Note: the PDK is modified. The flow below ran on IHP SG13G2 with a modified .lib file, in which the cells' delays, pin capacitances and power were randomly rescaled. The results are therefore not those of the original IHP SG13G2. The other PDK files (.lef, .gds, wire RC) are unchanged.

[config.mk]
export PLATFORM = ihp-sg13g2
export DESIGN_NAME = mac_accumulator_flat
export DESIGN_NICKNAME = d
export VERILOG_FILES = /design/src/rtl/mac_accumulator_if.sv /design/src/rtl/mac_accumulator.sv /design/src/flat_wrapper.sv
export SDC_FILE = /design/constraint.sdc
export NUM_CORES = 1
export LEC_CHECK = 0
export BUFFER_PORTS_ARGS = -buffer_cell sg13g2_buf_2
export CAP_MARGIN = 20
export CORE_ASPECT_RATIO = 1.4
export CORE_MARGIN = 22
export CORE_UTILIZATION = 50
export CTS_CLUSTER_SIZE = 5
export DETAILED_ROUTE_END_ITERATION = 10
export GPL_TIMING_DRIVEN = 0
export LIB_FILES = /design/modified/sg13g2_stdcell_typ_1p20V_25C.lib
export MAX_ROUTING_LAYER = Metal4
export PLACE_DENSITY_LB_ADDON = 0.05
export SETUP_SLACK_MARGIN = 0.4
export SLEW_MARGIN = 20
export SYNTH_ARGS = -nofsm -noshare
export SYNTH_HDL_FRONTEND = slang
export SYNTH_SLANG_ARGS = --single-unit
export TNS_END_PERCENT = 20
[constraint.sdc]
create_clock -name clk -period 4.5 [get_ports clk]
set_clock_uncertainty 0.1 [all_clocks]
set_input_delay 0.9 -clock clk [delete_from_list [all_inputs] [get_ports clk]]
set_output_delay 0.9 -clock clk [all_outputs]
set_load 0.01 [all_outputs]
[src/rtl/mac_accumulator_if.sv]
// mac_accumulator_if
//  Bundles the product-stream input, bias, the valid/ready result port and the
//  status flags of mac_accumulator.
//  Modports:
//   master : drives in_valid/in_last/in_data/bias/out_ready, observes results
//   slave  : the accumulator side (consumes the stream, drives the results)
//  Signals:
//   in_valid, in_last, in_data[15:0]   product stream (no backpressure)
//   bias[ACC_W-1:0]                    sampled on the first beat of a vector
//   out_valid, out_ready               one-entry result handshake
//   out_data[OUT_W-1:0]                requantized result
//   out_acc[ACC_W-1:0]                 raw final sum
//   out_len[CNT_W-1:0]                 element count, saturating
//   busy, drop_err                     status
interface mac_accumulator_if #(
    parameter int ACC_W = 32,
    parameter int OUT_W = 8,
    parameter int CNT_W = 10
);
    logic             in_valid;
    logic             in_last;
    logic [15:0]      in_data;
    logic [ACC_W-1:0] bias;
    logic             out_valid;
    logic             out_ready;
    logic [OUT_W-1:0] out_data;
    logic [ACC_W-1:0] out_acc;
    logic [CNT_W-1:0] out_len;
    logic             busy;
    logic             drop_err;

    modport master (
        output in_valid, in_last, in_data, bias, out_ready,
        input  out_valid, out_data, out_acc, out_len, busy, drop_err
    );

    modport slave (
        input  in_valid, in_last, in_data, bias, out_ready,
        output out_valid, out_data, out_acc, out_len, busy, drop_err
    );
endinterface

[src/rtl/mac_accumulator.sv]
// mac_accumulator
//  Sums one vector of signed 16-bit products per neuron, starting from a bias
//  sampled on the first beat. The final sum is rounded, arithmetically shifted
//  by SHIFT, saturated to OUT_W bits and held in a one-entry valid/ready
//  output register.
//  Ports:
//   clk  in  rising-edge clock
//   rst  in  synchronous active-high reset
//   bus      mac_accumulator_if.slave (stream in, result out, status)
//  Optional build macro:
//   ACC_RELU_EN  when defined, negative saturated results are forced to 0
//                (out_acc stays raw).
module mac_accumulator #(
    parameter int ACC_W = 32,
    parameter int OUT_W = 8,
    parameter int SHIFT = 7,
    parameter int CNT_W = 10
) (
    input  logic            clk,
    input  logic            rst,
    mac_accumulator_if.slave bus
);

    typedef enum logic [0:0] {
        IDLE  = 1'b0,
        ACCUM = 1'b1
    } state_t;

    localparam logic [CNT_W-1:0] CNT_ZERO = {CNT_W{1'b0}};
    localparam logic [CNT_W-1:0] CNT_ONE  = {{(CNT_W-1){1'b0}}, 1'b1};
    localparam logic [CNT_W-1:0] CNT_MAX  = {CNT_W{1'b1}};
    localparam logic [ACC_W-1:0] ACC_ZERO = {ACC_W{1'b0}};
    localparam logic [OUT_W-1:0] OUT_ZERO = {OUT_W{1'b0}};

    // Rounding constant: half an LSB of the shifted result, nothing when SHIFT=0.
    localparam int RND_POS = (SHIFT > 0) ? SHIFT - 1 : 0;
    localparam logic signed [ACC_W:0] RND = (SHIFT > 0)
        ? ({{ACC_W{1'b0}}, 1'b1} << RND_POS) : {(ACC_W+1){1'b0}};

    // Saturation limits sign-extended to the ACC_W+1 requant width.
    localparam logic signed [ACC_W:0] SAT_MAX = {{(ACC_W-OUT_W+2){1'b0}}, {(OUT_W-1){1'b1}}};
    localparam logic signed [ACC_W:0] SAT_MIN = {{(ACC_W-OUT_W+2){1'b1}}, {(OUT_W-1){1'b0}}};

    state_t                  state_q;
    logic signed [ACC_W-1:0] acc_q;
    logic        [CNT_W-1:0] cnt_q;
    logic                    busy_q;
    logic                    out_valid_q;
    logic        [OUT_W-1:0] out_data_q;
    logic        [ACC_W-1:0] out_acc_q;
    logic        [CNT_W-1:0] out_len_q;
    logic                    drop_err_q;

    logic signed [ACC_W-1:0] data_ext_s;
    logic signed [ACC_W-1:0] base_s;
    logic signed [ACC_W-1:0] sum_d;
    logic        [CNT_W-1:0] len_d;
    logic signed [ACC_W:0]   wide_s;
    logic signed [ACC_W:0]   shifted_s;
    logic        [OUT_W-1:0] sat_s;
    logic        [OUT_W-1:0] data_d;
    logic                    complete_s;
    logic                    load_s;
    logic                    drop_s;

    // Running sum including this beat; a new vector starts from the bias.
    always_comb begin
        data_ext_s = {{(ACC_W-16){bus.in_data[15]}}, bus.in_data};
        base_s     = ACC_ZERO;
        if (state_q == ACCUM) begin
            base_s = acc_q;
        end else begin
            base_s = bus.bias;
        end
        sum_d = base_s + data_ext_s;
    end

    // Element count including this beat, saturating at all-ones.
    always_comb begin
        len_d = CNT_ONE;
        if (state_q == ACCUM) begin
            if (cnt_q == CNT_MAX) begin
                len_d = CNT_MAX;
            end else begin
                len_d = cnt_q + CNT_ONE;
            end
        end else begin
            len_d = CNT_ONE;
        end
    end

    // Round, shift and saturate the final sum (one extra bit so rounding cannot wrap).
    always_comb begin
        wide_s    = {sum_d[ACC_W-1], sum_d} + RND;
        shifted_s = wide_s >>> SHIFT;
        sat_s     = shifted_s[OUT_W-1:0];
        if (shifted_s > SAT_MAX) begin
            sat_s = SAT_MAX[OUT_W-1:0];
        end else if (shifted_s < SAT_MIN) begin
            sat_s = SAT_MIN[OUT_W-1:0];
        end else begin
            sat_s = shifted_s[OUT_W-1:0];
        end
    end

    // Optional ReLU clamp on the saturated result.
    always_comb begin
        data_d = sat_s;
`ifdef ACC_RELU_EN
        if (sat_s[OUT_W-1]) begin
            data_d = OUT_ZERO;
        end else begin
            data_d = sat_s;
        end
`else
        data_d = sat_s;
`endif
    end

    // A completion loads the output register only if it is empty or draining now.
    always_comb begin
        complete_s = bus.in_valid & bus.in_last;
        load_s     = complete_s & (~out_valid_q | bus.out_ready);
        drop_s     = complete_s & out_valid_q & ~bus.out_ready;
    end

    // Accumulator FSM plus output register and status flags.
    always_ff @(posedge clk) begin
        if (rst) begin
            state_q     <= IDLE;
            acc_q       <= ACC_ZERO;
            cnt_q       <= CNT_ZERO;
            busy_q      <= 1'b0;
            out_valid_q <= 1'b0;
            out_data_q  <= OUT_ZERO;
            out_acc_q   <= ACC_ZERO;
            out_len_q   <= CNT_ZERO;
            drop_err_q  <= 1'b0;
        end else begin
            if (bus.in_valid) begin
                if (bus.in_last) begin
                    state_q <= IDLE;
                    busy_q  <= 1'b0;
                    acc_q   <= ACC_ZERO;
                    cnt_q   <= CNT_ZERO;
                end else begin
                    state_q <= ACCUM;
                    busy_q  <= 1'b1;
                    acc_q   <= sum_d;
                    cnt_q   <= len_d;
                end
            end else begin
                state_q <= state_q;
                busy_q  <= busy_q;
            end

            if (load_s) begin
                out_valid_q <= 1'b1;
                out_data_q  <= data_d;
                out_acc_q   <= sum_d;
                out_len_q   <= len_d;
            end else if (out_valid_q && bus.out_ready) begin
                out_valid_q <= 1'b0;
            end else begin
                out_valid_q <= out_valid_q;
            end

            if (drop_s) begin
                drop_err_q <= 1'b1;
            end else begin
                drop_err_q <= drop_err_q;
            end
        end
    end

    assign bus.out_valid = out_valid_q;
    assign bus.out_data  = out_data_q;
    assign bus.out_acc   = out_acc_q;
    assign bus.out_len   = out_len_q;
    assign bus.busy      = busy_q;
    assign bus.drop_err  = drop_err_q;

endmodule

[src/flat_wrapper.sv]
// flat-port wrapper written by rule: the top's interface ports become plain ports
module mac_accumulator_flat 
#(
    parameter int ACC_W = 32,
    parameter int OUT_W = 8,
    parameter int SHIFT = 7,
    parameter int CNT_W = 10
)
  (clk, rst, bus_in_valid, bus_in_last, bus_in_data, bus_bias, bus_out_ready, bus_out_valid, bus_out_data, bus_out_acc, bus_out_len, bus_busy, bus_drop_err);
  mac_accumulator_if #(.ACC_W(ACC_W), .OUT_W(OUT_W), .CNT_W(CNT_W)) bus_i ();
  input  logic clk;
  input  logic rst;
  input wire logic [$bits(bus_i.in_valid)-1:0] bus_in_valid;
  input wire logic [$bits(bus_i.in_last)-1:0] bus_in_last;
  input wire logic [$bits(bus_i.in_data)-1:0] bus_in_data;
  input wire logic [$bits(bus_i.bias)-1:0] bus_bias;
  input wire logic [$bits(bus_i.out_ready)-1:0] bus_out_ready;
  output wire logic [$bits(bus_i.out_valid)-1:0] bus_out_valid;
  output wire logic [$bits(bus_i.out_data)-1:0] bus_out_data;
  output wire logic [$bits(bus_i.out_acc)-1:0] bus_out_acc;
  output wire logic [$bits(bus_i.out_len)-1:0] bus_out_len;
  output wire logic [$bits(bus_i.busy)-1:0] bus_busy;
  output wire logic [$bits(bus_i.drop_err)-1:0] bus_drop_err;
  assign bus_i.in_valid = bus_in_valid;
  assign bus_i.in_last = bus_in_last;
  assign bus_i.in_data = bus_in_data;
  assign bus_i.bias = bus_bias;
  assign bus_i.out_ready = bus_out_ready;
  assign bus_out_valid = bus_i.out_valid;
  assign bus_out_data = bus_i.out_data;
  assign bus_out_acc = bus_i.out_acc;
  assign bus_out_len = bus_i.out_len;
  assign bus_busy = bus_i.busy;
  assign bus_drop_err = bus_i.drop_err;
  mac_accumulator #(.ACC_W(ACC_W), .OUT_W(OUT_W), .SHIFT(SHIFT), .CNT_W(CNT_W)) u_core (.clk(clk), .rst(rst), .bus(bus_i));
endmodule
[ihp-sg13g2_excerpts/config.mk]
# Excerpt of ihp-sg13g2/config.mk
# The design's config.mk overrides what is set with ?=.
export DONT_USE_CELLS += \
sg13g2_lgcp_1 \
sg13g2_sighold \
sg13g2_slgcp_1 \
sg13g2_dfrbp_2
export IO_PLACER_V ?= Metal2
export IO_PLACER_H ?= Metal3
export MIN_ROUTING_LAYER    ?= Metal2
export MAX_ROUTING_LAYER    ?= Metal5
[ihp-sg13g2_excerpts/tech.lef]
# Excerpt of ihp-sg13g2/lef/sg13g2_tech.lef
LAYER Metal2
  TYPE ROUTING ;
  DIRECTION VERTICAL ;
  PITCH 0.48 ;
  WIDTH 0.20 ;
END Metal2
LAYER Metal3
  TYPE ROUTING ;
  DIRECTION HORIZONTAL ;
  PITCH 0.42 ;
  WIDTH 0.20 ;
END Metal3
LAYER Metal4
  TYPE ROUTING ;
  DIRECTION VERTICAL ;
  PITCH 0.48 ;
  WIDTH 0.20 ;
END Metal4
LAYER Metal5
  TYPE ROUTING ;
  DIRECTION HORIZONTAL ;
  PITCH 0.42 ;
  WIDTH 0.20 ;
END Metal5
# Excerpt of ihp-sg13g2/lef/sg13g2_stdcell.lef
SITE CoreSite
  CLASS CORE ;
  SIZE 0.48 BY 3.78 ;
END CoreSite
[ihp-sg13g2_excerpts/setRC.tcl]
# Excerpt of ihp-sg13g2/setRC.tcl
# kohm/um and pF/um, for estimates until the routed wires are extracted.
set_layer_rc -layer Metal2 -resistance 2.53519E-03 -capacitance 1.69121E-04
set_layer_rc -layer Metal3 -resistance 1.54329E-03 -capacitance 1.82832E-04
set_layer_rc -layer Metal4 -resistance 6.31424E-04 -capacitance 1.66454E-04
set_layer_rc -layer Metal5 -resistance 6.84051E-04 -capacitance 8.57431E-05
set_wire_rc -signal -resistance 2.07259E-03 -capacitance 1.73072E-04
set_wire_rc -clock -resistance 2.48603E-03 -capacitance 1.44812E-04
[ihp-sg13g2_excerpts/modified/cells.lib]
/* modified .lib (not the original values) */
/* An excerpt, not the whole library; the values are the modified ones that the flow read. It holds,
   for a selection of cell families, the type with the most instances after synthesis of the first
   run. Some cells of the worst setup path after layout of the first run are included. Delay tables
   are given for some arcs of that path, cut to the rows and columns near its slews and loads. Of an
   arc's conditions, only those that set its delay on the path are kept. Further tables are
   examples, with their first few index points only. Everything else is left out. */
/* /design/modified/sg13g2_stdcell_typ_1p20V_25C.lib (modified) */
library (sg13g2_stdcell_typ_1p20V_25C) {
  delay_model : table_lookup;
  capacitive_load_unit (1,pf);
  leakage_power_unit : "1pW";
  time_unit : "1ns";
  voltage_unit : "1V";
  nom_voltage : 1.2;
  power_lut_template (POWER_7x7ds1) {
    variable_1 : input_transition_time;
    variable_2 : total_output_net_capacitance;
  }
  lu_table_template (TIMING_DELAY_7x7ds1) {
    variable_1 : input_net_transition;
    variable_2 : total_output_net_capacitance;
  }
  power_lut_template (passive_POWER_7x1ds1) {
    variable_1 : input_transition_time;
  }
  cell (sg13g2_a21oi_1) {
    area : 9.072;
    cell_leakage_power : 80.1339;
    pin (Y) {
      direction : "output";
      function : "!((A1*A2)+B1)";
      max_capacitance : 0.3;
    }
    pin (A1) {
      direction : "input";
      capacitance : 0.00352629;
    }
    pin (A2) {
      direction : "input";
      capacitance : 0.0035679;
    }
    pin (B1) {
      direction : "input";
      capacitance : 0.0033676;
    }
  }
  cell (sg13g2_a22oi_1) {
    area : 10.8486;
    pin (Y) {
      direction : "output";
      function : "!((A1*A2)+(B1*B2))";
      max_capacitance : 0.3;
      timing () {
        related_pin : "B1";
        timing_sense : negative_unate;
        timing_type : combinational;
        when : "(A1 * !A2)";
        cell_rise (TIMING_DELAY_7x7ds1) {
          index_1 ("0.0186, 0.0966");
          index_2 ("0.001, 0.0234");
          values ( \
            "0.098061, 0.32557", \
            "0.150661, 0.38739" \
          );
        }
      }
    }
    pin (A1) {
      direction : "input";
      capacitance : 0.00363122;
    }
    pin (A2) {
      direction : "input";
      capacitance : 0.00362196;
    }
    pin (B1) {
      direction : "input";
      capacitance : 0.00355431;
    }
    pin (B2) {
      direction : "input";
      capacitance : 0.00352801;
    }
  }
  cell (sg13g2_and2_1) {
    area : 9.072;
    cell_leakage_power : 83.9421;
    pin (X) {
      direction : "output";
      function : "(A*B)";
      max_capacitance : 0.3;
    }
    pin (A) {
      direction : "input";
      capacitance : 0.00325448;
    }
    pin (B) {
      direction : "input";
      capacitance : 0.00324623;
    }
  }
  cell (sg13g2_and4_1) {
    area : 14.5152;
    pin (X) {
      direction : "output";
      function : "(A*B*C*D)";
      max_capacitance : 0.3;
      timing () {
        related_pin : "C";
        timing_sense : positive_unate;
        timing_type : combinational;
        cell_rise (TIMING_DELAY_7x7ds1) {
          index_1 ("0.0186, 0.0966");
          index_2 ("0.001, 0.0234");
          values ( \
            "0.219797, 0.354605", \
            "0.265656, 0.400932" \
          );
        }
      }
    }
    pin (A) {
      direction : "input";
      capacitance : 0.00303331;
    }
    pin (B) {
      direction : "input";
      capacitance : 0.00319461;
    }
    pin (C) {
      direction : "input";
      capacitance : 0.00318872;
    }
    pin (D) {
      direction : "input";
      capacitance : 0.00319891;
    }
  }
  cell (sg13g2_buf_1) {
    area : 7.2576;
    cell_leakage_power : 55.1585;
    pin (X) {
      direction : "output";
      function : "A";
      max_capacitance : 0.3;
      timing () {
        related_pin : "A";
        timing_sense : positive_unate;
        timing_type : combinational;
        cell_fall (TIMING_DELAY_7x7ds1) {
          index_1 ("0.0186, 0.0966, 0.174, 0.3294");
          index_2 ("0.001, 0.0234, 0.039");
          values ( \
            "0.063238, 0.129469, 0.171329", \
            "0.102578, 0.170563, 0.212502", \
            "0.126505, 0.196157, 0.238226", \
            "0.15927, 0.233507, 0.275462" \
          );
        }
      }
    }
    pin (A) {
      direction : "input";
      capacitance : 0.00287451;
    }
  }
  cell (sg13g2_dfrbpq_1) {
    area : 48.9888;
    cell_leakage_power : 484.99;
    pin (Q) {
      direction : "output";
      function : "IQ";
      max_capacitance : 0.3;
      timing () {
        related_pin : "CLK";
        timing_sense : non_unate;
        timing_type : rising_edge;
        cell_rise (TIMING_DELAY_7x7ds1) {
          index_1 ("0.0186, 0.0966, 0.174");
          index_2 ("0.001, 0.0234, 0.039");
          values ( \
            "0.248536, 0.352274, 0.421146", \
            "0.308274, 0.412926, 0.481983", \
            "0.349088, 0.453548, 0.522587" \
          );
        }
      }
    }
    pin (CLK) {
      direction : "input";
      capacitance : 0.00307434;
      internal_power () {
        rise_power (passive_POWER_7x1ds1) {
          index_1 ("0.0186, 0.0966");
          values ( \
            "0.0106049, 0.0102341" \
          );
        }
      }
    }
    pin (D) {
      direction : "input";
      capacitance : 0.00157578;
    }
    pin (RESET_B) {
      direction : "input";
      capacitance : 0.00564619;
    }
    ff (IQ,IQN) {
      clear : "RESET_B'";
      clocked_on : "CLK";
      next_state : "D";
    }
  }
  cell (sg13g2_inv_1) {
    area : 5.4432;
    cell_leakage_power : 38.432;
    pin (Y) {
      direction : "output";
      function : "!(A)";
      max_capacitance : 0.3;
      timing () {
        related_pin : "A";
        timing_sense : negative_unate;
        timing_type : combinational;
        cell_rise (TIMING_DELAY_7x7ds1) {
          index_1 ("0.0186, 0.0966, 0.174");
          index_2 ("0.001, 0.0234");
          values ( \
            "0.0193308, 0.0798031", \
            "0.0374434, 0.119736", \
            "0.0464917, 0.151368" \
          );
        }
      }
    }
    pin (A) {
      direction : "input";
      capacitance : 0.0030395;
    }
  }
  cell (sg13g2_mux2_1) {
    area : 18.144;
    cell_leakage_power : 118.243;
    pin (X) {
      direction : "output";
      function : "(!S*A0)+(S*A1)";
      max_capacitance : 0.3;
      timing () {
        related_pin : "A0";
        timing_sense : positive_unate;
        timing_type : combinational;
        cell_rise (TIMING_DELAY_7x7ds1) {
          index_1 ("0.0186, 0.0966, 0.174");
          index_2 ("0.001, 0.0234, 0.039");
          values ( \
            "0.0948702, 0.179673, 0.232977", \
            "0.137516, 0.222718, 0.276138", \
            "0.166536, 0.252811, 0.306403" \
          );
        }
      }
      internal_power () {
        related_pin : "S";
        rise_power (POWER_7x7ds1) {
          index_1 ("0.0186, 0.0966, 0.174");
          index_2 ("0.001, 0.0234, 0.039");
          values ( \
            "0.00998445, 0.0104031, 0.0104334", \
            "0.00988397, 0.0102814, 0.0103456", \
            "0.00984965, 0.0101692, 0.010237" \
          );
        }
      }
    }
    pin (A0) {
      direction : "input";
      capacitance : 0.00336447;
    }
    pin (A1) {
      direction : "input";
      capacitance : 0.00349038;
    }
    pin (S) {
      direction : "input";
      capacitance : 0.00611088;
    }
  }
  cell (sg13g2_nand2_1) {
    area : 7.2576;
    cell_leakage_power : 60.9342;
    pin (Y) {
      direction : "output";
      function : "!(A*B)";
      max_capacitance : 0.3;
    }
    pin (A) {
      direction : "input";
      capacitance : 0.00328996;
    }
    pin (B) {
      direction : "input";
      capacitance : 0.00339506;
    }
  }
  cell (sg13g2_nand4_1) {
    area : 10.8864;
    pin (Y) {
      direction : "output";
      function : "!(A*B*C*D)";
      max_capacitance : 0.3;
      timing () {
        related_pin : "A";
        timing_sense : negative_unate;
        timing_type : combinational;
        cell_fall (TIMING_DELAY_7x7ds1) {
          index_1 ("0.174, 0.3294");
          index_2 ("0.001, 0.0234, 0.039");
          values ( \
            "0.13018, 0.387514, 0.545898", \
            "0.163923, 0.464415, 0.630679" \
          );
        }
      }
      timing () {
        related_pin : "C";
        timing_sense : negative_unate;
        timing_type : combinational;
        cell_fall (TIMING_DELAY_7x7ds1) {
          index_1 ("0.0966, 0.174");
          index_2 ("0.001, 0.0234");
          values ( \
            "0.134195, 0.367491", \
            "0.157137, 0.400858" \
          );
        }
      }
    }
    pin (A) {
      direction : "input";
      capacitance : 0.00327297;
    }
    pin (B) {
      direction : "input";
      capacitance : 0.00343179;
    }
    pin (C) {
      direction : "input";
      capacitance : 0.00345314;
    }
    pin (D) {
      direction : "input";
      capacitance : 0.00341925;
    }
  }
  cell (sg13g2_nor2_1) {
    area : 7.2576;
    cell_leakage_power : 64.6803;
    pin (Y) {
      direction : "output";
      function : "!(A+B)";
      max_capacitance : 0.3;
      internal_power () {
        related_pin : "B";
        rise_power (POWER_7x7ds1) {
          index_1 ("0.0186, 0.0966, 0.174");
          index_2 ("0.001, 0.0234, 0.039");
          values ( \
            "0.00186792, 0.00221729, 0.00221939", \
            "0.00179816, 0.00200548, 0.00203518", \
            "0.00192702, 0.00198698, 0.00200291" \
          );
        }
      }
    }
    pin (A) {
      direction : "input";
      capacitance : 0.00413532;
    }
    pin (B) {
      direction : "input";
      capacitance : 0.00396992;
    }
  }
  cell (sg13g2_nor2_2) {
    area : 10.8864;
    pin (Y) {
      direction : "output";
      function : "!(A+B)";
      max_capacitance : 0.3;
      timing () {
        related_pin : "B";
        timing_sense : negative_unate;
        timing_type : combinational;
        cell_rise (TIMING_DELAY_7x7ds1) {
          index_1 ("0.0186, 0.0966");
          index_2 ("0.001, 0.0234");
          values ( \
            "0.0431747, 0.138051", \
            "0.071703, 0.185206" \
          );
        }
      }
    }
    pin (A) {
      direction : "input";
      capacitance : 0.00789252;
    }
    pin (B) {
      direction : "input";
      capacitance : 0.00762188;
    }
  }
  cell (sg13g2_o21ai_1) {
    area : 9.072;
    cell_leakage_power : 77.2504;
    pin (Y) {
      direction : "output";
      function : "!((A1+A2)*B1)";
      max_capacitance : 0.3;
      timing () {
        related_pin : "A1";
        timing_sense : negative_unate;
        timing_type : combinational;
        cell_rise (TIMING_DELAY_7x7ds1) {
          index_1 ("0.0186, 0.0966, 0.174");
          index_2 ("0.001, 0.0234, 0.039");
          values ( \
            "0.101599, 0.339913, 0.503096", \
            "0.144929, 0.389169, 0.552781", \
            "0.173104, 0.431323, 0.595534" \
          );
        }
      }
    }
    pin (A1) {
      direction : "input";
      capacitance : 0.0034727;
    }
    pin (A2) {
      direction : "input";
      capacitance : 0.00344082;
    }
    pin (B1) {
      direction : "input";
      capacitance : 0.00330592;
    }
  }
  cell (sg13g2_or2_1) {
    area : 9.072;
    cell_leakage_power : 79.2775;
    pin (X) {
      direction : "output";
      function : "(A+B)";
      max_capacitance : 0.3;
      timing () {
        related_pin : "B";
        timing_sense : positive_unate;
        timing_type : combinational;
        cell_fall (TIMING_DELAY_7x7ds1) {
          index_1 ("0.0186, 0.0966, 0.174");
          index_2 ("0.001, 0.0234");
          values ( \
            "0.0903171, 0.158335", \
            "0.123876, 0.192802", \
            "0.147677, 0.218194" \
          );
        }
      }
    }
    pin (A) {
      direction : "input";
      capacitance : 0.00288844;
    }
    pin (B) {
      direction : "input";
      capacitance : 0.00268763;
    }
  }
  cell (sg13g2_tiehi) {
    area : 7.2576;
    cell_leakage_power : 29.6137;
    pin (L_HI) {
      direction : "output";
      function : "1";
    }
  }
  cell (sg13g2_xnor2_1) {
    area : 14.5152;
    cell_leakage_power : 120.756;
    pin (Y) {
      direction : "output";
      function : "!(A^B)";
      max_capacitance : 0.3;
      timing () {
        related_pin : "A";
        timing_sense : non_unate;
        timing_type : combinational;
        cell_rise (TIMING_DELAY_7x7ds1) {
          index_1 ("0.0186, 0.0966");
          index_2 ("0.001, 0.0234");
          values ( \
            "0.0543961, 0.186415", \
            "0.0819378, 0.218583" \
          );
        }
      }
    }
    pin (A) {
      direction : "input";
      capacitance : 0.00742076;
    }
    pin (B) {
      direction : "input";
      capacitance : 0.00671657;
    }
  }
}
The following results are with the modified .lib, not the original.
======== Use of the excerpt's cells after synthesis of the first run ========
cells by type
  cell                           number  area (sq um)
  nor2_1                         145     1052.4
  nand2_1                        100     725.8
  dfrbpq_1                       95      4653.9
  a21oi_1                        80      725.8
  buf_1                          62      450.0
  a22oi_1                        50      542.4
  mux2_1                         47      852.8
  xnor2_1                        41      595.1
  o21ai_1                        41      372.0
  and2_1                         27      244.9
  inv_1                          22      119.8
  nand4_1                        14      152.4
  or2_1                          13      117.9
  and4_1                         6       87.1
  nor2_2                         1       10.9
  tiehi                          1       7.3
  types not in the excerpt (21)  212     2512.9
  all cells                      957     13223.3

======== Worst setup path after layout of the first run, arc by arc ========
Extracted parasitics: loads include the wires, and delays are computed at the effective capacitance, not at the whole load.
launch
  path kind ............................... input to register
  arrival at the input port ............... 0.9000 ns
arcs
  cell      timing arc  edge in and out  input wire delay (ns)  slew at the input (ns)  fanout  load (pF)  arc delay (ns)  arrival at the output (ns)
  buf_1     A->X        fall->fall       0.0001                 0.0001                  3       0.0166     0.0994          0.9995
  buf_1     A->X        fall->fall       0.0002                 0.0708                  8       0.0319     0.1795          1.1792
  or2_1     B->X        fall->fall       0.0003                 0.1253                  3       0.0130     0.1698          1.3493
  a22oi_1   B1->Y       fall->rise       0.0001                 0.0607                  3       0.0170     0.2924          1.6418
  buf_1     A->X        rise->rise       0.0001                 0.3023                  1       0.0036     0.1631          1.8050
  or3_1     A->X        rise->rise       0.0000                 0.0427                  2       0.0125     0.1174          1.9224
  and4_1    C->X        rise->rise       0.0002                 0.0634                  2       0.0094     0.2968          2.2194
  a221oi_1  A1->Y       rise->fall       0.0001                 0.1022                  1       0.0062     0.1962          2.4157
  buf_2     A->X        fall->fall       0.0001                 0.1699                  3       0.0232     0.1814          2.5971
  buf_8     A->X        fall->fall       0.0003                 0.0615                  5       0.0314     0.1130          2.7104
  nor3_2    B->Y        fall->rise       0.0002                 0.0335                  2       0.0105     0.1554          2.8660
  a221oi_1  B2->Y       rise->fall       0.0001                 0.1455                  2       0.0109     0.2435          3.1096
  buf_1     A->X        fall->fall       0.0001                 0.2024                  1       0.0046     0.1438          3.2535
  buf_1     A->X        fall->fall       0.0000                 0.0367                  1       0.0055     0.0857          3.3392
  buf_2     A->X        fall->fall       0.0001                 0.0324                  2       0.0128     0.1000          3.4394
  nor2_2    B->Y        fall->rise       0.0001                 0.0385                  2       0.0145     0.1105          3.5500
  nand4_1   C->Y        rise->fall       0.0003                 0.1151                  1       0.0139     0.2749          3.8251
  nor4_2    B->Y        fall->rise       0.0003                 0.2442                  1       0.0070     0.2727          4.0981
  nand4_1   A->Y        rise->fall       0.0001                 0.1861                  2       0.0123     0.2645          4.3627
  nand3b_1  B->Y        fall->rise       0.0002                 0.2337                  1       0.0038     0.1206          4.4835
  buf_2     A->X        rise->rise       0.0000                 0.0930                  5       0.0271     0.1585          4.6420
  nand3_1   C->Y        rise->fall       0.0005                 0.0793                  1       0.0026     0.1117          4.7543
at the end point
  arrival time ............................ 4.7543 ns
  data required time ...................... 4.6147 ns
  slack ................................... -0.1396 ns

The following results are with the modified .lib, not the original.
==> results of run 1 <==
layout make-up:
type	count	area, µm²
fillers	1361	8125
multi-input cells	763	8103
clock buffers	18	758.4
tie cells	95	689.5
inverters	23	127.0
plain buffers	75	878.2
repair buffers	285	2609
flip-flops and latches	95	4656
registers in the layout (all words and copies together) (netlist names):
name                  cells
u_core.acc_q             32
u_core.bus.out_acc       32
u_core.bus.busy           1
u_core.bus.out_data       8
u_core.bus.drop_err       1
u_core.bus.out_valid      1
u_core.cnt_q             10
u_core.bus.out_len       10
final timing paths:
path                                       startpoint                             endpoint  slack (ns)
setup / recovery                       bus_in_data[6]  u_core.bus.out_data[4]$_SDFFE_PP0P_       -0.14
hold / removal    u_core.bus.out_acc[11]$_SDFFE_PP0P_  u_core.bus.out_acc[11]$_SDFFE_PP0P_        0.41
setup reg to reg         u_core.bus.busy$_SDFFE_PP0P_        u_core.acc_q[22]$_SDFFE_PP0P_       -0.09
hold reg to reg   u_core.bus.out_acc[11]$_SDFFE_PP0P_  u_core.bus.out_acc[11]$_SDFFE_PP0P_        0.41
through the flow:
| stage | worst slack [ns] | total power, W | TNS (ns) |
|---|---|---|---|
| 2_1_floorplan | -0.2177 | 0.001588 | -1.202 |
| 3_3_place_gp | -1.381 | 0.001750 | -15.56 |
| 3_5_place_dp | -2.428 | 0.001770 | -63.06 |
| 4_1_cts | 0.01151 | 0.002797 | 0 |
| 5_1_grt | -0.3863 | 0.002918 | -2.872 |
| 6_report | -0.1396 | 0.002821 | -0.9140 |
layer usage:
metal | GRT usage | vias to the layer above
Metal5 | - | -
Metal4 | 0.01464 | 0
Metal3 | 0.1614 | 498
Metal2 | 0.3078 | 3846
Metal1 | - | 4144
worst max-delay path: stages:
cell	delay [ns]
buf_1	0.10
buf_1	0.18
or2_1	0.17
a22oi_1	0.29
buf_1	0.16
or3_1	0.12
and4_1	0.30
a221oi_1	0.20
buf_2	0.18
buf_8	0.11
nor3_2	0.16
a221oi_1	0.24
buf_1	0.14
buf_1	0.09
buf_2	0.10
nor2_2	0.11
nand4_1	0.27
nor4_2	0.27
nand4_1	0.26
nand3b_1	0.12
buf_2	0.16
nand3_1	0.11
Yosys cell counts, types with 4 or more instances:
master    instances  area, µm²
and2_1           27      244.9
a21o_1           13      165.1
nand3_1          30      272.2
a221oi_1         16      232.2
nor4_1           22      239.5
nand4_1          14      152.4
a22oi_1          50      542.4
nor4_2            4      87.09
inv_1            22      119.8
nand2_1         100      725.8
and4_1            6      87.09
buf_1            62      450.0
or4_1            10      145.2
nor2b_1          12      108.9
nand3b_1          5      63.50
and3_1            9      114.3
xnor2_1          41      595.1
o21ai_1          41      372.0
a21oi_1          80      725.8
buf_2             9      81.65
nor2_1          145       1052
dfrbpq_1         95       4654
or2_1            13      117.9
mux2_1           47      852.8
nand2b_1         12      108.9
nor3_1           42      381.0
xor2_1           10      145.2
or3_1             5      63.50
power by group:
| part | internal, W | total (W) | switching [W] |
|---|---|---|---|
| sequential | 0.00115 | 0.00118 | 0.0000240 |
| clock | 0.000617 | 0.000927 | 0.000309 |
| combinational | 0.000310 | 0.000716 | 0.000406 |
| total | 0.00208 | 0.00282 | 0.000740 |
logic make-up after synthesis:
logic type / count (synthesis)
AO/OA/AOI/OAI: 202
XOR/XNOR: 51
buffers and inverters: 98
flip-flops: 95
multiplexers: 51
other: 1
AND/OR/NAND/NOR: 459
cell usage in the layout (no fill, tap or decap), types with 10 or more instances in the layout:
cell	count
a21oi_2	21
buf_16	28
or2_1	13
or4_1	10
nand3_1	30
nor3_1	35
a221oi_1	16
nand2_1	96
buf_2	147
xor2_1	10
dfrbpq_1	94
xnor2_1	41
a22oi_1	50
and2_1	24
nand2b_1	11
mux2_1	42
nor4_2	13
a21o_1	13
tiehi	95
nor2_1	138
nor2b_1	11
nor4_1	13
a21oi_1	61
buf_1	191
o21ai_1	41
nand4_1	14
inv_1	22
what timing repair did:
action / 4_1_cts / 5_1_grt
setup buffers: 114 / 23
endpoints found under the setup margin: 67 / 26
gates resized for setup: 103 / 32
pin swaps: 66 / 52
hold endpoints to repair: 0 / 0
==> impl_metrics.json, run 1 <==
{
  "status": "complete, but fails checks",
  "violations": "max-fanout violations, negative setup slack",
  "numCtsBuffers": 17,
  "synth_mux_area_frac": 0.07327,
  "yosysUniqueCellTypes": 37,
  "grt_start_max_net_pins": 17,
  "endpoint_kind": "flop",
  "dp_hpwl_mm": 28.39,
  "postSynthAreaPerCell_um2": 13.82,
  "critPathKind": "in -> reg",
  "post-route-drc-count": 0,
  "final_util": 0.6869,
  "wl_metal3_mm": 14.97,
  "hold_buffers": 0,
  "vias": 8488,
  "final_max_slew_viol_count": 0,
  "globalplace.congestion": 0.6808,
  "vias_per_cell": 6.269,
  "routed_wl_mm": 37.65,
  "leakagePower_nw": 346.4,
  "ys_seq_elements": 95,
  "synth_comb_area_leader": "simple AND/OR/NAND/NOR gates",
  "tap_cells": 0,
  "tritoncts": "built",
  "r2r_cells": 38,
  "row_count": 50,
  "metal2_length_mm": 18.96,
  "route.metal4.wl_mm": 3.719,
  "synth_compound_area_frac": 0.1563,
  "antenna_found_initial": 0,
  "finalCritPeriodShare": 1.031,
  "ys_seq_area_frac": 0.3520,
  "clock_latency_ns": 0.42,
  "whs_path_depth": 2,
  "setup_violations": 8,
  "final-hold-violation-count": 0,
  "io_pins": 106,
  "fin_crit_ns": 4.640,
  "die_area_um2": 42900,
  "diodes": 0,
  "synthCells": 957,
  "area_growth_pct": 34.75,
  "worst_slack_ns": -0.1396,
  "arrival_ns": 4.75,
  "yosys_warnings": 1,
  "required_ns": 4.61,
  "worst_pin_slew_ns": 0.4555,
  "fin_cells": 1354,
  "port-buffer-count": 97,
  "fin_nets": 1408,
  "dieHeight_um": 236.4,
  "maxUsedRoutingLayer": "Metal4",
  "fp.coreArea_um2": 25950,
  "die_w_um": 181.5,
  "dpl_cell_area_um2": 15190,
  "ir_drop_mv": 4.949,
  "finalInstanceArea_um2": 17820,
  "worst-path-max-fanout": 8,
  "antenna_left": 0,
  "rsz0062_at_grt": "true",
  "wl_per_cell_um": 27.81,
  "maxCapViolCount": 0,
  "clkTransAtPathRegs_ns": 0.04,
  "synth_area_um2": 13230,
  "dr.pass1.iters": 7,
  "grt_overflow_total": 0,
  "start_util": 0.5097,
  "fmax_mhz": 215.5,
  "grt_pass1_wl_mm": 56.11,
  "cts_sinks": 95,
  "cts_htree_levels": 4,
  "drt_iter0_drc": 594,
  "power.density_nw_per_um2": 158.3,
  "worstSetupStartpointType": "input port",
  "synth_xor_area_frac": 0.05598,
  "cts_max_path_buffers": 2,
  "fanout_violations": 1,
  "synthSimpleGateAreaFrac": 0.3031,
  "grt_usage": 0.1613,
  "hold_ws_ns": 0.4130,
  "dp.cells": 1199,
  "drive_above_1_share": 0.1905,
  "grt_pass1_vias": 8014,
  "synth-main-ff-cell": "dfrbpq_1",
  "slew_headroom": 0.8183,
  "holdCritPathClass": "reg -> reg",
  "clockRootBuffer": "buf_8"
}
No activity file was read; power rests on OpenSTA's default activity.
==> run 2: changes to the inputs <==
- ABC_AREA: default -> 1
The following results are with the modified .lib, not the original.
==> run 2 against run 1 <==
Effect of this change:
- the flow still finishes with violations (max-fanout violations, negative setup slack)
- wire length down 26%
- total power is 4.1% lower
- combinational power is 15% lower
- hold slack better by 0.022 ns
==> impl_metrics.json, run 2 <==
{
  "die_w_um": 175.0,
  "arrival_ns": 5.72,
  "grt_pass1_vias": 6298,
  "cp_top_family": "buffers and inverters",
  "critPathSlowestCell": "dfrbpq_2",
  "tritoncts": "built",
  "path_buf_inv": 44,
  "routed_wl_mm": 27.96,
  "antenna_found_initial": 0,
  "synthCells": 944,
  "cts_sinks": 95,
  "io_pins": 106,
  "yosys_warnings": 1,
  "wl_per_cell_um": 21.58,
  "route.metal4.wl_mm": 1.231,
  "grt_overflow_total": 0,
  "grt_start_max_net_pins": 17,
  "leakagePower_nw": 333.6,
  "worst_pin_slew_ns": 0.5364,
  "dr.pass1.iters": 5,
  "whs_path_depth": 4,
  "dp.cells": 1177,
  "metal2_length_mm": 15.23,
  "dp_slack_ns": -1.689,
  "fp.coreArea_um2": 23690,
  "worst-path-max-fanout": 6,
  "worstSetupStartpointType": "flop",
  "yosysUniqueCellTypes": 32,
  "grt_usage": 0.1292,
  "status": "complete, but fails checks",
  "final_max_slew_viol_count": 0,
  "antenna_left": 0,
  "cts_htree_levels": 4,
  "crit_top_cell": "buf_1",
  "start_util": 0.5074,
  "slew_headroom": 0.7861,
  "crit_cells": 54,
  "grt_pass1_wl_mm": 41.44,
  "clock_latency_ns": 0.41,
  "synth_commonest_cells": "222 x nand2_1, 190 x inv_1, 124 x o21ai_1",
  "final_common_cell": "nand2_1",
  "rsz0062_at_grt": "true",
  "clkTransAtPathRegs_ns": 0.04,
  "vias": 6577,
  "row_count": 48,
  "final-hold-violation-count": 0,
  "maxCapViolCount": 0,
  "critPathKind": "reg -> reg",
  "fin_crit_ns": 5.593,
  "dp_hpwl_mm": 21.32,
  "ys_seq_area_frac": 0.3872,
  "numCtsBuffers": 17,
  "globalplace.congestion": 0.6499,
  "clockRootBuffer": "buf_8",
  "wl_metal3_mm": 11.50,
  "finalCritPeriodShare": 1.243,
  "r2r_cells": 54,
  "synth-main-ff-cell": "dfrbpq_1",
  "drive_above_1_share": 0.1829,
  "power_w": 0.002705,
  "area_growth_pct": 29.72,
  "diodes": 0,
  "tap_cells": 0,
  "cts_max_path_buffers": 2,
  "die_area_um2": 39810,
  "dieHeight_um": 227.5,
  "postSynthAreaPerCell_um2": 12.73,
  "synth_top_area_frac": 0.3872,
  "required_ns": 4.63,
  "port-buffer-count": 102,
  "drt_iter0_drc": 394,
  "final_cell_mix": "209 x nand2_1, 187 x inv_1, 153 x buf_1",
  "synthTopCellsByArea": "dfrbpq_1 39%, nand2_1 13%, o21ai_1 9.4%",
  "endpoint_kind": "flop",
  "fin_cells": 1296,
  "crit_path_max_incr_delay_ns": 0.35,
  "ir_drop_mv": 3.594,
  "power.density_nw_per_um2": 173.5,
  "fanout_violations": 1,
  "fmax_mhz": 178.8,
  "synth_area_um2": 12020,
  "worst_slack_ns": -1.093,
  "yosys.area.top_type": "dfrbpq_1",
  "violations": "max-fanout violations, negative setup slack",
  "setup_violations": 16,
  "hold_ws_ns": 0.4355,
  "vias_per_cell": 5.075,
  "fin_nets": 1350,
  "post-route-drc-count": 0,
  "holdCritPathClass": "reg -> reg",
  "synth_most_common_cell": "nand2_1",
  "ys_seq_elements": 95
}
==> run 2: final cells by class <==
type,instances,area (µm²)
inverter,194,1107
tie,95,689.5
buffer,36,342.9
multi-input combinational,618,5977
fill,1290,8096
sequential,95,4656
clock buffer,18,758.4
timing repair buffer,240,2063
==> run 2: kinds of logic (layout without fill, tap and decap cells) <==
| logic type | Yosys count | in the layout | share of synthesized area |
|---|---|---|---|
| and+or+nand+nor | 388 | 388 | 0.2717 |
| xor gates and xnor gates | 56 | 56 | 0.06762 |
| buffers and inverters | 230 | 488 | 0.1198 |
| muxes | 15 | 15 | 0.02264 |
| other | 1 | 95 | 0.0006038 |
| AOI/OAI and AO/OA | 159 | 159 | 0.1304 |
| DFF | 95 | 95 | 0.3872 |
==> run 2: metrics by stage <==
stage	setup TNS, ns	area (µm²)	utilization
finish	-8.662	15590	0.6582
global placement	-12.96	13640	0.5756
detailed placement	-25.40	13900	0.5869
floorplan	-3.648	12710	-
CTS	-6.019	15170	0.6405
global route	-17.49	15590	0.6582
==> run 2: path summary, 6_finish.rpt <==
check,from,endpoint,slack (ns)
setup / recovery,u_core.bus.busy$_SDFFE_PP0P_,u_core.acc_q[3]$_SDFFE_PP0P_,-1.09
hold reg to reg,u_core.acc_q[23]$_SDFFE_PP0P_,u_core.acc_q[23]$_SDFFE_PP0P_,0.44
hold / removal,u_core.acc_q[23]$_SDFFE_PP0P_,u_core.acc_q[23]$_SDFFE_PP0P_,0.44
setup reg to reg,u_core.bus.busy$_SDFFE_PP0P_,u_core.acc_q[3]$_SDFFE_PP0P_,-1.09
==> run 2: report_power, final <==
group	internal (W)	total (W)	switching [W]
logic	0.000259	0.000609	0.000350
registers	0.00116	0.00118	0.0000197
clock network	0.000617	0.000911	0.000295
==> run 2: what timing repair did <==
action	4_1_cts	5_1_grt
hold buffers	0	0
setup endpoints to repair	41	30
gates resized for setup	26	14
setup buffers	49	52
cloned	0	0
pin swaps	35	42
==> run 2: worst register-to-register path, delay by kind of cell, from the launching register on <==
kind	cells	stage delay, ns
AO/OA/AOI/OAI	1	0.08
buffers and inverters	44	4.01
XOR/XNOR	2	0.27
flip-flops	1	0.35
AND/OR/NAND/NOR	7	0.59
==> run 2: metal layers <==
layer | vias to the layer above | GRT usage | part of all wire
Metal5 | - | - | 0
Metal4 | 0 | 0.001264 | 0.044
Metal3 | 184 | 0.1358 | 0.41
Metal2 | 2840 | 0.2482 | 0.54
Metal1 | 3553 | - | -
